**src/rtl/lcd_init_seq.sv**
```systemverilog
// HD44780-style power-on nibble sequencer (0x3,0x3,0x3,0x2) with parametrised delays and re-trigger.
// Define LCD_INIT_CONFIG_EN to also send the configuration bytes 0x28, 0x06, 0x0C, 0x01.
module lcd_init_seq #(
    parameter int PWR_WAIT_CYC   = 750000,
    parameter int E_PULSE_CYC    = 12,
    parameter int WAIT_LONG_CYC  = 205000,
    parameter int WAIT_SHORT_CYC = 5000,
    parameter int WAIT_CMD_CYC   = 2000,
`ifdef LCD_INIT_CONFIG_EN
    parameter int NIB_GAP_CYC    = 50,
    parameter int CLEAR_WAIT_CYC = 82000,
`endif
    parameter int CNT_W          = 20
) (
    input  logic       clk,
    input  logic       reset,
    input  logic       start,
    output logic [3:0] sf_d,
    output logic       lcd_e,
    output logic       busy,
    output logic       enable
);

    typedef enum logic [2:0] {S_IDLE, S_PWR_WAIT, S_PULSE, S_GAP, S_DONE} state_t;

`ifdef LCD_INIT_CONFIG_EN
    localparam int STEP_W = 4;
    localparam logic [STEP_W-1:0] LAST_STEP = STEP_W'(11);
`else
    localparam int STEP_W = 2;
    localparam logic [STEP_W-1:0] LAST_STEP = STEP_W'(3);
`endif

    localparam logic [CNT_W-1:0] PWR_LAST   = CNT_W'(PWR_WAIT_CYC - 1);
    localparam logic [CNT_W-1:0] PULSE_LAST = CNT_W'(E_PULSE_CYC - 1);
    localparam logic [CNT_W-1:0] LONG_LAST  = CNT_W'(WAIT_LONG_CYC - 1);
    localparam logic [CNT_W-1:0] SHORT_LAST = CNT_W'(WAIT_SHORT_CYC - 1);
    localparam logic [CNT_W-1:0] CMD_LAST   = CNT_W'(WAIT_CMD_CYC - 1);
`ifdef LCD_INIT_CONFIG_EN
    localparam logic [CNT_W-1:0] NIB_LAST   = CNT_W'(NIB_GAP_CYC - 1);
    localparam logic [CNT_W-1:0] CLEAR_LAST = CNT_W'(CLEAR_WAIT_CYC - 1);
`endif

    state_t              state_q, state_d;
    logic [CNT_W-1:0]    cnt_q, cnt_d;
    logic [STEP_W-1:0]   step_q, step_d;
    logic [3:0]          sf_d_q, sf_d_d;
    logic                lcd_e_q, lcd_e_d;
    logic                busy_q, busy_d;
    logic                enable_q, enable_d;

    logic [3:0]          step_nib;
    logic [CNT_W-1:0]    gap_last;

    // Step table: nibble driven during the pulse and length of the gap that follows it.
    always_comb begin
        step_nib = 4'h0;
        gap_last = CMD_LAST;
        case (step_q)
            STEP_W'(0):  begin step_nib = 4'h3; gap_last = LONG_LAST;  end
            STEP_W'(1):  begin step_nib = 4'h3; gap_last = SHORT_LAST; end
            STEP_W'(2):  begin step_nib = 4'h3; gap_last = CMD_LAST;   end
            STEP_W'(3):  begin step_nib = 4'h2; gap_last = CMD_LAST;   end
`ifdef LCD_INIT_CONFIG_EN
            STEP_W'(4):  begin step_nib = 4'h2; gap_last = NIB_LAST;   end
            STEP_W'(5):  begin step_nib = 4'h8; gap_last = CMD_LAST;   end
            STEP_W'(6):  begin step_nib = 4'h0; gap_last = NIB_LAST;   end
            STEP_W'(7):  begin step_nib = 4'h6; gap_last = CMD_LAST;   end
            STEP_W'(8):  begin step_nib = 4'h0; gap_last = NIB_LAST;   end
            STEP_W'(9):  begin step_nib = 4'hC; gap_last = CMD_LAST;   end
            STEP_W'(10): begin step_nib = 4'h0; gap_last = NIB_LAST;   end
            STEP_W'(11): begin step_nib = 4'h1; gap_last = CLEAR_LAST; end
`endif
            default:     begin step_nib = 4'h0; gap_last = CMD_LAST;   end
        endcase
    end

    always_ff @(posedge clk) begin
        if (reset) begin
            state_q  <= S_IDLE;
            cnt_q    <= '0;
            step_q   <= '0;
            sf_d_q   <= 4'h0;
            lcd_e_q  <= 1'b0;
            busy_q   <= 1'b0;
            enable_q <= 1'b0;
        end else begin
            state_q  <= state_d;
            cnt_q    <= cnt_d;
            step_q   <= step_d;
            sf_d_q   <= sf_d_d;
            lcd_e_q  <= lcd_e_d;
            busy_q   <= busy_d;
            enable_q <= enable_d;
        end
    end

    always_comb begin
        state_d = state_q;
        step_d  = step_q;
        cnt_d   = cnt_q + CNT_W'(1);
        case (state_q)
            S_IDLE: begin
                state_d = S_PWR_WAIT;
                step_d  = '0;
            end
            S_PWR_WAIT: if (cnt_q == PWR_LAST) state_d = S_PULSE;
            S_PULSE:    if (cnt_q == PULSE_LAST) state_d = S_GAP;
            S_GAP: begin
                if (cnt_q == gap_last) begin
                    if (step_q == LAST_STEP) begin
                        state_d = S_DONE;
                    end else begin
                        state_d = S_PULSE;
                        step_d  = step_q + STEP_W'(1);
                    end
                end
            end
            S_DONE:     if (start) state_d = S_IDLE;
            default:    state_d = S_IDLE;
        endcase
        // Every state entry restarts the count; DONE parks it at zero.
        if (state_d != state_q || state_q == S_DONE) cnt_d = '0;
    end

    // Bus pins follow the current state; handshake flags follow the next state.
    always_comb begin
        lcd_e_d  = (state_q == S_PULSE);
        sf_d_d   = lcd_e_d ? step_nib : 4'h0;
        enable_d = (state_d == S_DONE);
        busy_d   = ~enable_d;
    end

    assign sf_d   = sf_d_q;
    assign lcd_e  = lcd_e_q;
    assign busy   = busy_q;
    assign enable = enable_q;

endmodule

```
**config.mk**
```make
export PLATFORM = asap7
export DESIGN_NAME = lcd_init_seq
export DESIGN_NICKNAME = d
export VERILOG_FILES = /design/src/rtl/lcd_init_seq.sv
export SDC_FILE = /design/constraint.sdc
export NUM_CORES = 1
export LEC_CHECK = 0
export BUFFER_PORTS_ARGS = -buffer_cell BUFx2_ASAP7_75t_R
export CAP_MARGIN = 20
export CORE_MARGIN = 2
export CORE_UTILIZATION = 64
export CORNER = TC
export DETAILED_ROUTE_END_ITERATION = 8
export GPL_TIMING_DRIVEN = 0
export PLACE_DENSITY = 0.95
export SLEW_MARGIN = 20
export SYNTH_ARGS = -nofsm -noshare
export SYNTH_HDL_FRONTEND = slang
export SYNTH_SLANG_ARGS = --single-unit
```
**constraint.sdc**
```tcl
# times in ps, capacitances in fF
create_clock -name clk -period 1006 [get_ports clk]
set_clock_uncertainty 20 [all_clocks]
set_input_delay 50.3 -clock clk [delete_from_list [all_inputs] [get_ports clk]]
set_output_delay 50.3 -clock clk [all_outputs]
set_load 2 [all_outputs]
```
==> Word level (Yosys, flattened, before mapping) <==
Index checks and enable logic that the tools add are counted.
{ "totals": {"wordCells": 45, "ff_bits": 32, "n_memories": 0, "romBits": 0, "input_bits": 3, "ramBits": 0, "out_inout_bits": 7, "latch_bits": 0} }
{ "classes": {"n_reduce_logical": 9, "bitwise_logic": 2, "magnitude_cmp": 0, "div_mod_pow": 0, "n_mul": 0, "addsub": 2, "shift": 0, "eq_ne": 14, "n_mux": 11} }
{ "ops": {"columns": ["cell", "count"], "rows": [
  ["20-bit case mux with 3 select lines", 1],
  ["20-bit by 1-bit adder with 20-bit output, second input constant", 1],
  ["20-bit equality test", 1],
  ["20-bit equality test, second input constant", 1],
  ["20-bit by 4-bit equality test with 1-bit output, second input constant", 1],
  ["3-bit 2-to-1 mux", 5],
  ["3-bit case mux with 5 select lines", 1],
  ["4-bit case mux with 2 select lines", 1],
  ["3-bit by 2-bit equality test with 1-bit output, second input constant", 2],
  ["3-bit equality test, second input constant", 2],
  ["2-bit OR reduction", 3],
  ["2-bit equality test, second input constant", 2],
  ["2-bit 2-to-1 mux", 2],
  ["2-bit inequality test, second input constant", 2],
  ["2-bit case mux with 2 select lines", 1],
  ["3-bit by 1-bit equality test with 1-bit output, second input constant", 1],
  ["3-bit logical NOT", 1],
  ["3-bit inequality test", 1],
  ["3-bit AND reduction", 1],
  ["3-bit OR reduction", 1],
  ["2-bit by 1-bit adder with 2-bit output, second input constant", 1],
  ["2-bit by 1-bit equality test with 1-bit output, second input constant", 1],
  ["2-bit logical NOT", 1],
  ["1-bit NOT", 2],
  ["2 further kinds", 2]
]} }

==> Depth between registers and ports, before layout <==
Gate-level depths: netlist of the first run.
{ "logic_depth": {"depth_word": 9, "depth_mapped": 9, "ltp_nobuf": 7} }

==> Worst setup path before layout of the first run <==
OpenSTA, ideal clock, no wires.
{ "synth_path": {"path_type": "flip-flop to flip-flop", "start": "register cnt_q[0]", "end": "register cnt_q[19]", "setup_time_ps": 19.3, "t_arrival_ps": 349.2, "setup_slack_ps": 617.4, "stages_incl_launch_ff": 8, "n_path_buf": 0, "cell_sequence": "DFFHQNx1 -> OR4x1 -> OR5x1 -> OR3x1 -> OR4x1 -> NOR2x1 -> XNOR2x1 -> AND3x4"} }
{ "synth_between": {"elab_chain_cells": 6} }
{ "synth_rtl": {"columns": ["item", "line_no", "source"], "rows": [
  ["start, declared", "45", "logic [CNT_W-1:0] cnt_q, cnt_d;"],
  ["start signal, assigned", "89", "cnt_q <= cnt_d;"],
  ["20-bit equality test (tied with other cells)", "110", "if (cnt_q == gap_last) begin"],
  ["3-bit 2-to-1 mux, on equally long branches", "110, 107, 108", null],
  ["3-bit case mux with 5 select lines", "102", "case (state_q)"],
  ["3-bit inequality test", "123", "if (state_d != state_q || state_q == S_DONE) cnt_d = '0;"],
  ["1-bit logical OR", "123", null],
  ["2-bit OR reduction (no line)", null, null]
]} }
Parallel ways exist; a longest one is shown, timed or not.
A chain may end at the register's enable or synchronous reset.

==> Worst setup path in the final report of the first run <==
{ "layout_path": {"start": "register cnt_q[3]", "end": "register cnt_q[19]"} }
Same word-level chain as after synthesis.

==> results of run 1 <==
-- worst min path at each step --
stage / endpoint / cells after the start / start
CTS: step_q[0] / 3 / reset
global route: step_q[0] / 3 / reset
global placement: cnt_q[0] / 1 / cnt_q[0]
finish: step_q[0] / 3 / reset
floorplan: step_q[0] / 1 / reset
detailed placement: step_q[0] / 2 / reset
-- where the power goes --
group	internal (mW)	leakage (nW)	switching [mW]
Sequential	0.0341	6.37	0.000205
Clock	0.00793	0.546	0.0109
Combinational	0.00177	15.6	0.00242
-- stage by stage --
stage          util, %  area [um2]  worst slack [ps]  total power [mW]  instances
6_report          75.0        24.6               594            0.0574        236
4_1_cts           75.0        24.6               595            0.0575        236
5_1_grt           75.0        24.6               586            0.0589        236
3_5_place_dp      73.0        23.9               595            0.0399        227
2_1_floorplan        -        22.2               617            0.0392        178
3_3_place_gp      73.0        23.9               601            0.0398        227
-- cell type report --
type,instances,area share [%]
buffer,11,3.32
clock buffer,8,2.37
inverter,20,3.56
multi-input combinational,116,48.6
sequential,29,34.4
tap,42,4.98
tie,2,0.356
timing repair buffer,8,2.37
-- cells by family after synthesis --
kind of cell	after synthesis	synth area share [%]
buf+inv	31	7.64
simple gates	86	37.0
other cells	1	0.197
xor+xnor	7	5.13
flops	29	38.2
compound gates	23	11.8
-- timing repair --
| action | in CTS | in global routing |
|---|---|---|
| endpoints found under the hold margin | 3 | 0 |
| setup buffers | 0 | 0 |
| setup endpoints to repair | 0 | 0 |
| gates resized for setup | 0 | 0 |
| hold buffers | 1 | 0 |
-- layout by cell type, fill, tap and decap left out, types with 2 or more instances in the layout --
master	netlist	routed
OR3x1	13	13
OAI21x1	7	7
BUFx2	10	26
NOR2x1	5	5
NAND2x1	12	12
DFFHQNx1	29	29
XOR2x2	4	4
AO21x1	4	4
AND5x1	4	4
AOI21x1	2	2
AND2x2	4	4
XNOR2x2	2	2
OR2x2	8	8
OA211x2	2	2
OR4x1	7	7
OA21x2	5	5
AND4x1	19	19
AND3x1	11	11
OR5x1	2	2
TIELOx1	1	2
INVx1	20	20
-- sequential cells by signal, indices dropped and copies added, names as in the netlist --
name,flops
cnt_q,20
sf_d,2
state_q,2
step_q,2
busy,1
enable,1
lcd_e,1
-- critical path: cells and delay by family (launching register included) --
kind	cells	cell delay, ps
XOR/XNOR	1	25
flip-flops	1	72
AND/OR/NAND/NOR	6	283
-- layer usage --
layer  vias to the layer above  GRT usage (%)  share of wire [%]
M1                         652              -                  -
M2                         851           10.6                 39
M3                          65           9.80                 51
M4                          10           1.68                7.5
M5                           0           1.54                1.9
M6                           0              0                  0
M7                           -              0                  0
==> results.py, run 1 <==
metrics = {
    "timing": {
        "slew-limit-headroom_pct": 81.4,
        "hold_viol": 0,
        "clock.fmax_ghz": 2.43,
        "setup_violations": 0,
        "whs_ps": 8.64,
        "period_share_pct": 41.0,
        "rsz0062_at_grt": "no",
        "tns_ps": 0,
        "finalMaxSlewViolations": 0,
        "period_minus_slack_ps": 412,
        "max_slew.worst_pin.slew_ps": 59.6,
    },
    "worst_setup_path": {
        "critPathCapture": "cnt_q[19]",
        "max_stage_delay_ps": 72,
        "arrival_ps": 430,
        "critPathCaptureType": "register",
        "crit_path_start_kind": "register",
        "crit_chain": "OR4x1, OR5x1, OR3x1, OR4x1, NOR2x1, XNOR2x1, AND3x4",
        "reg2reg_slack_ps": 594,
        "rr_startpoint": "cnt_q[3]",
        "crit_required_ps": 1024,
        "crit_path_max_fanout": 6,
        "reg2reg_depth": 7,
        "crit_path_frequent_cell": "OR4x1",
        "crit_start": "cnt_q[3]",
        "critPathSlowestCell": "OR5x1",
        "worstReg2RegEnd": "cnt_q[19]",
        "critical_path_class": "register to register",
    },
    "finish": {
        "nFillCells": 165,
        "antenna_cells": 0,
        "multi_input_area_um2": 12.0,
        "area_growth_pct": 11.0,
        "drive_above_1_share_pct": 28.4,
        "seqCellArea_um2": 8.46,
        "layout.nets": 196,
    },
    "clock_network": {
        "ctsLongestPathBuffers": 2,
        "cts_root_buf": "BUFx2",
        "insertion_delay_ps": 50,
        "numCtsBuffers": 5,
        "path_clk_slew_ps": 26,
        "cts_sinks": 29,
        "cts-htree-levels": 2,
        "cts_tree": "built",
    },
    "die": {
        "ios": 10,
        "die_h_um": 9.88,
        "initial_core_util_pct": 67.6,
        "fp.dieArea_um2": 97.7,
        "coreArea_um2": 32.8,
        "die_w_um": 9.88,
        "rows": 21,
    },
    "pwr": {
        "p_leak_nw": 22.5,
        "vdd_ir_drop_max_mv": 1.37,
        "p_per_area_mw_per_mm2": 2330,
    },
    "synth": {
        "synthesis.area_um2": 22.1,
        "yosysWarnings": 1,
        "synth_cells": 177,
        "synth_area_leaders": "DFFHQNx1 38%, AND4x1 8.8%, OR3x1 5.1%",
        "synth.distinct_cells": 27,
        "async_flop_share_pct": 0,
        "synth_seq_cells": 29,
        "synth_top_area_share_pct": 38.2,
        "yosysTopAreaCell": "DFFHQNx1",
        "synth_most_common_cell": "DFFHQNx1",
        "synth_common_cells": "29 x DFFHQNx1, 20 x INVx1, 19 x AND4x1",
        "synth-main-ff-cell": "DFFHQNx1",
        "synth_area_per_cell_um2": 0.125,
        "ys_seq_area_share_pct": 38.2,
    },
    "route": {
        "antenna_left": 0,
        "vias": 1578,
        "avgViaCountPerCell": 6.69,
        "wl_m3_um": 191,
        "first_pass_iters": 2,
        "routedWlPerCell_um": 1.58,
        "m4WireLength_um": 28,
        "drt_iter0_drc": 46,
        "wirelength_um": 372,
        "drc": 0,
        "wl_m2_um": 145,
    },
    "place": {
        "gp_congestion": 0.477,
        "dp_hpwl_um": 283,
        "io_buffer_count": 7,
    },
    "hold_path": {
        "hold_class": "input port to register",
    },
    "run": {
        "maxCapViolations": 0,
    },
    "global_routing": {
        "grt_pass1_wl_um": 647,
        "grt-ovfl-total": 0,
        "grt_pass1_vias": 1482,
        "grt_max_degree": 11,
        "groute.usage.overall_pct": 4.88,
    },
    "outcome": {
        "status": "finished clean",
    },
}
Note: power is estimated with default switching activity, not from simulation.
==> run 2, diff against run 1 <==
Settings changed: ABC_AREA set to 1, CORE_UTILIZATION 64 to 56, PLACE_DENSITY 0.95 to 0.89.
Clock period 1006 ps to 350 ps, I/O delays scaled along.
==> run 2 against run 1 <==
  * Die area rose by 40%
  * Sequential power rose to 2.9 times the previous value
  * Setup slack got worse by 580 ps
  * Sequential share of layout area is 12 points lower
  * Wire length increased by 27%
  * Cell area is 51% higher
  * Flip-flop and latch count unchanged
  * Fmax grew 24%
  * Area after synthesis is 50% higher
  * Utilization down 8.2 points
  * Synthesized cell count is 54% higher
  * First-iteration DRC count shrank 46%
  * Critical path type unchanged
  * Highest routed layer unchanged
==> results.py, run 2 <==
metrics = {
    "clock_network": {
        "cts-htree-levels": 2,
        "path_clk_slew_ps": 33,
        "cts_root_buf": "BUFx2",
        "insertion_delay_ps": 53,
        "cts_tree": "built",
        "ctsLongestPathBuffers": 2,
        "numCtsBuffers": 5,
        "cts_sinks": 29,
    },
    "pwr": {
        "p_int_mw": 0.174,
        "switching_share_pct": 23.2,
        "p_leak_nw": 35.9,
        "p_per_area_mw_per_mm2": 6110,
        "vdd_ir_drop_max_mv": 1.81,
        "total_power_mw": 0.226,
        "seqPwrFrac_pct": 44.0,
        "switchingPower_mw": 0.0526,
        "p_comb_share_pct": 9.9,
        "power_frac_clock_pct": 46.1,
    },
    "timing": {
        "max_slew.worst_pin.slew_ps": 63.3,
        "rsz0062_at_grt": "yes",
        "finalMaxSlewViolations": 0,
        "hold_viol": 0,
        "clock.fmax_ghz": 3.00,
        "period_minus_slack_ps": 333,
        "setup_violations": 0,
        "period_share_pct": 95.2,
        "slew-limit-headroom_pct": 80.2,
    },
    "place": {
        "io_buffer_count": 7,
        "gp_congestion": 0.519,
        "dp_hpwl_um": 380,
    },
    "global_routing": {
        "grt_max_degree": 11,
        "grt_pass1_vias": 1944,
        "groute.usage.overall_pct": 4.53,
        "grt_pass1_wl_um": 831,
        "grt-ovfl-total": 0,
    },
    "worst_setup_path": {
        "cp.depth": 11,
        "crit_chain": "NOR2x2, NAND2x2, NOR2x1, NAND2x1, NOR2x1, INVx1, OAI21x1, AOI21x1, OAI21x1, BUFx12f, NOR2x2",
        "max_stage_delay_ps": 73,
        "reg2reg_depth": 11,
        "arrival_ps": 353,
        "crit_path_max_fanout": 10,
        "reg2reg_slack_ps": 17,
        "worstReg2RegEnd": "cnt_q[10]",
        "critPathSlowestCell": "DFFHQNx1",
        "critPathCapture": "cnt_q[10]",
        "critical_path_class": "register to register",
        "cp_num_buf_inv": 2,
        "critPathCaptureType": "register",
        "path_delay_family": "simple AND/OR/NAND/NOR gates",
        "crit_required_ps": 369,
        "crit_path_start_kind": "register",
        "rr_startpoint": "cnt_q[0]",
        "crit_start": "cnt_q[0]",
    },
    "finish": {
        "largest_register": "cnt_q",
        "drive_above_1_share_pct": 34.8,
        "post-route-util_pct": 66.8,
        "layout_commonest_cell": "NAND2x1",
        "layout_common_cells": "40 x NAND2x1, 38 x NOR2x1, 34 x INVx1",
        "largest_reg_flops": 20,
        "area_growth_pct": 11.8,
        "layout.nets": 298,
        "antenna_cells": 0,
    },
    "die": {
        "die_w_um": 11.7,
        "fp.dieArea_um2": 137,
        "rows": 27,
        "die_h_um": 11.7,
        "coreArea_um2": 55.5,
        "initial_core_util_pct": 59.8,
        "ios": 10,
    },
    "route": {
        "drt_iter0_drc": 25,
        "m4WireLength_um": 29,
        "first_pass_iters": 3,
        "drc": 0,
        "wirelength_um": 472,
        "routedWlPerCell_um": 1.35,
        "wl_m3_um": 248,
        "antenna_left": 0,
        "vias": 1991,
        "avgViaCountPerCell": 5.69,
        "wl_m2_um": 189,
    },
    "synth": {
        "synth_area_leaders": "DFFHQNx1 25%, NOR2x2 11%, NAND2x1 11%",
        "synth_comb_area_leader": "simple AND/OR/NAND/NOR gates",
        "synth-main-ff-cell": "DFFHQNx1",
        "synth.distinct_cells": 28,
        "synth_xor_area_share_pct": 8.22,
        "synth_fa_ha_area_share_pct": 0,
        "synth_common_cells": "41 x NAND2x1, 38 x NOR2x1, 34 x INVx1",
        "synth_most_common_cell": "NAND2x1",
        "synth_compound_area_share_pct": 8.66,
        "synth-simple-area-share_pct": 47.6,
        "yosysWarnings": 1,
        "synth_cells": 273,
        "synth_top_area_share_pct": 25.5,
        "yosysTopAreaCell": "DFFHQNx1",
        "synthesis.area_um2": 33.2,
        "synth_area_per_cell_um2": 0.121,
        "async_flop_share_pct": 0,
        "ys_seq_area_share_pct": 25.5,
        "synth_seq_cells": 29,
    },
    "outcome": {
        "status": "finished clean",
    },
    "run": {
        "maxCapViolations": 0,
    },
    "hold_path": {
        "hold_class": "input port to register",
    },
}
## run 2: cell types whose count changed after synthesis, moves of 6 or more
| cell | delta |
|---|---|
| NOR2x2 | +25 |
| AND2x2 | +14 |
| BUFx2 | -8 |
| NAND2x1 | +29 |
| AND4x1 | -17 |
| NOR2x1 | +33 |
| OR2x2 | -8 |
| OR3x1 | -9 |
| XOR2x2 | +9 |
| NAND3x1 | +9 |
| INVx1 | +14 |
| BUFx3 | +6 |
## run 2: area by class of cell
type | count | area (um2)
tie cells | 2 | 0.0875
flip-flops and latches | 29 | 8.46
multi-input cells | 194 | 21.4
clock buffers | 8 | 1.21
inverters | 35 | 1.56
plain buffers | 14 | 1.72
well taps | 54 | 1.57
repair buffers | 14 | 1.04
fillers | 290 | 18.4
## run 2: timing repair
action                                 in CTS  in global routing
setup buffers                               0                  1
endpoints found under the hold margin       9                  1
gates resized for setup                     0                  1
setup endpoints to repair                   0                 20
hold buffers                                5                  1
## run 2: worst min path at each step
stage               start         to  slack [ps]  cells past startpoint
global route        start     enable          14                      6
global placement    reset  step_q[1]          14                      2
detailed placement  reset  step_q[1]          14                      2
finish              start     enable          14                      6
CTS                 reset       busy           2                      5
floorplan           reset  step_q[1]          -8                      1
## run 2: routing by layer
| layer | global-route usage, % | vias to the layer above | part of all wire (%) |
|---|---|---|---|
| M3 | 9.57 | 58 | 53 |
| M7 | 0 | - | 0 |
| M5 | 0.899 | 0 | 1.1 |
| M6 | 0 | 0 | 0 |
| M1 | - | 869 | - |
| M4 | 1.52 | 8 | 6.1 |
| M2 | 9.81 | 1056 | 40 |
## run 2: power by group through the flow
stage | registers, mW | logic (mW) | clock network [mW]
final | 0.0996 | 0.0224 | 0.104
after global routing | 0.0997 | 0.0234 | 0.109
after CTS | 0.0996 | 0.0219 | 0.105
after detailed placement | 0.104 | 0.0210 | 0
after global placement | 0.104 | 0.0209 | 0
after floorplan | 0.104 | 0.0192 | 0
## run 2: metrics by stage
stage	TNS, ps	instances	cell area [um2]	hold WS [ps]	worst slack, ps
after global placement	0	335	35.3	14.5	8.94
after CTS	0	348	36.9	1.67	4.96
after detailed placement	0	335	35.3	14.5	8.07
after global routing	-0.231	350	37.1	13.5	-0.231
final	0	350	37.1	14.1	16.6
after floorplan	0	274	33.2	-7.79	30.8
## run 2: cell families after synthesis
group | count (synthesis)
compound gates | 26
other cells | 1
buf+inv | 49
xor+xnor | 17
flops | 29
simple gates | 151
## run 2: worst min-delay path, stage by stage
cell and delay [ps]:
BUFx2 13, BUFx2 16, INVx1 6, AND4x1 13, AO21x1 19, AND2x2 19
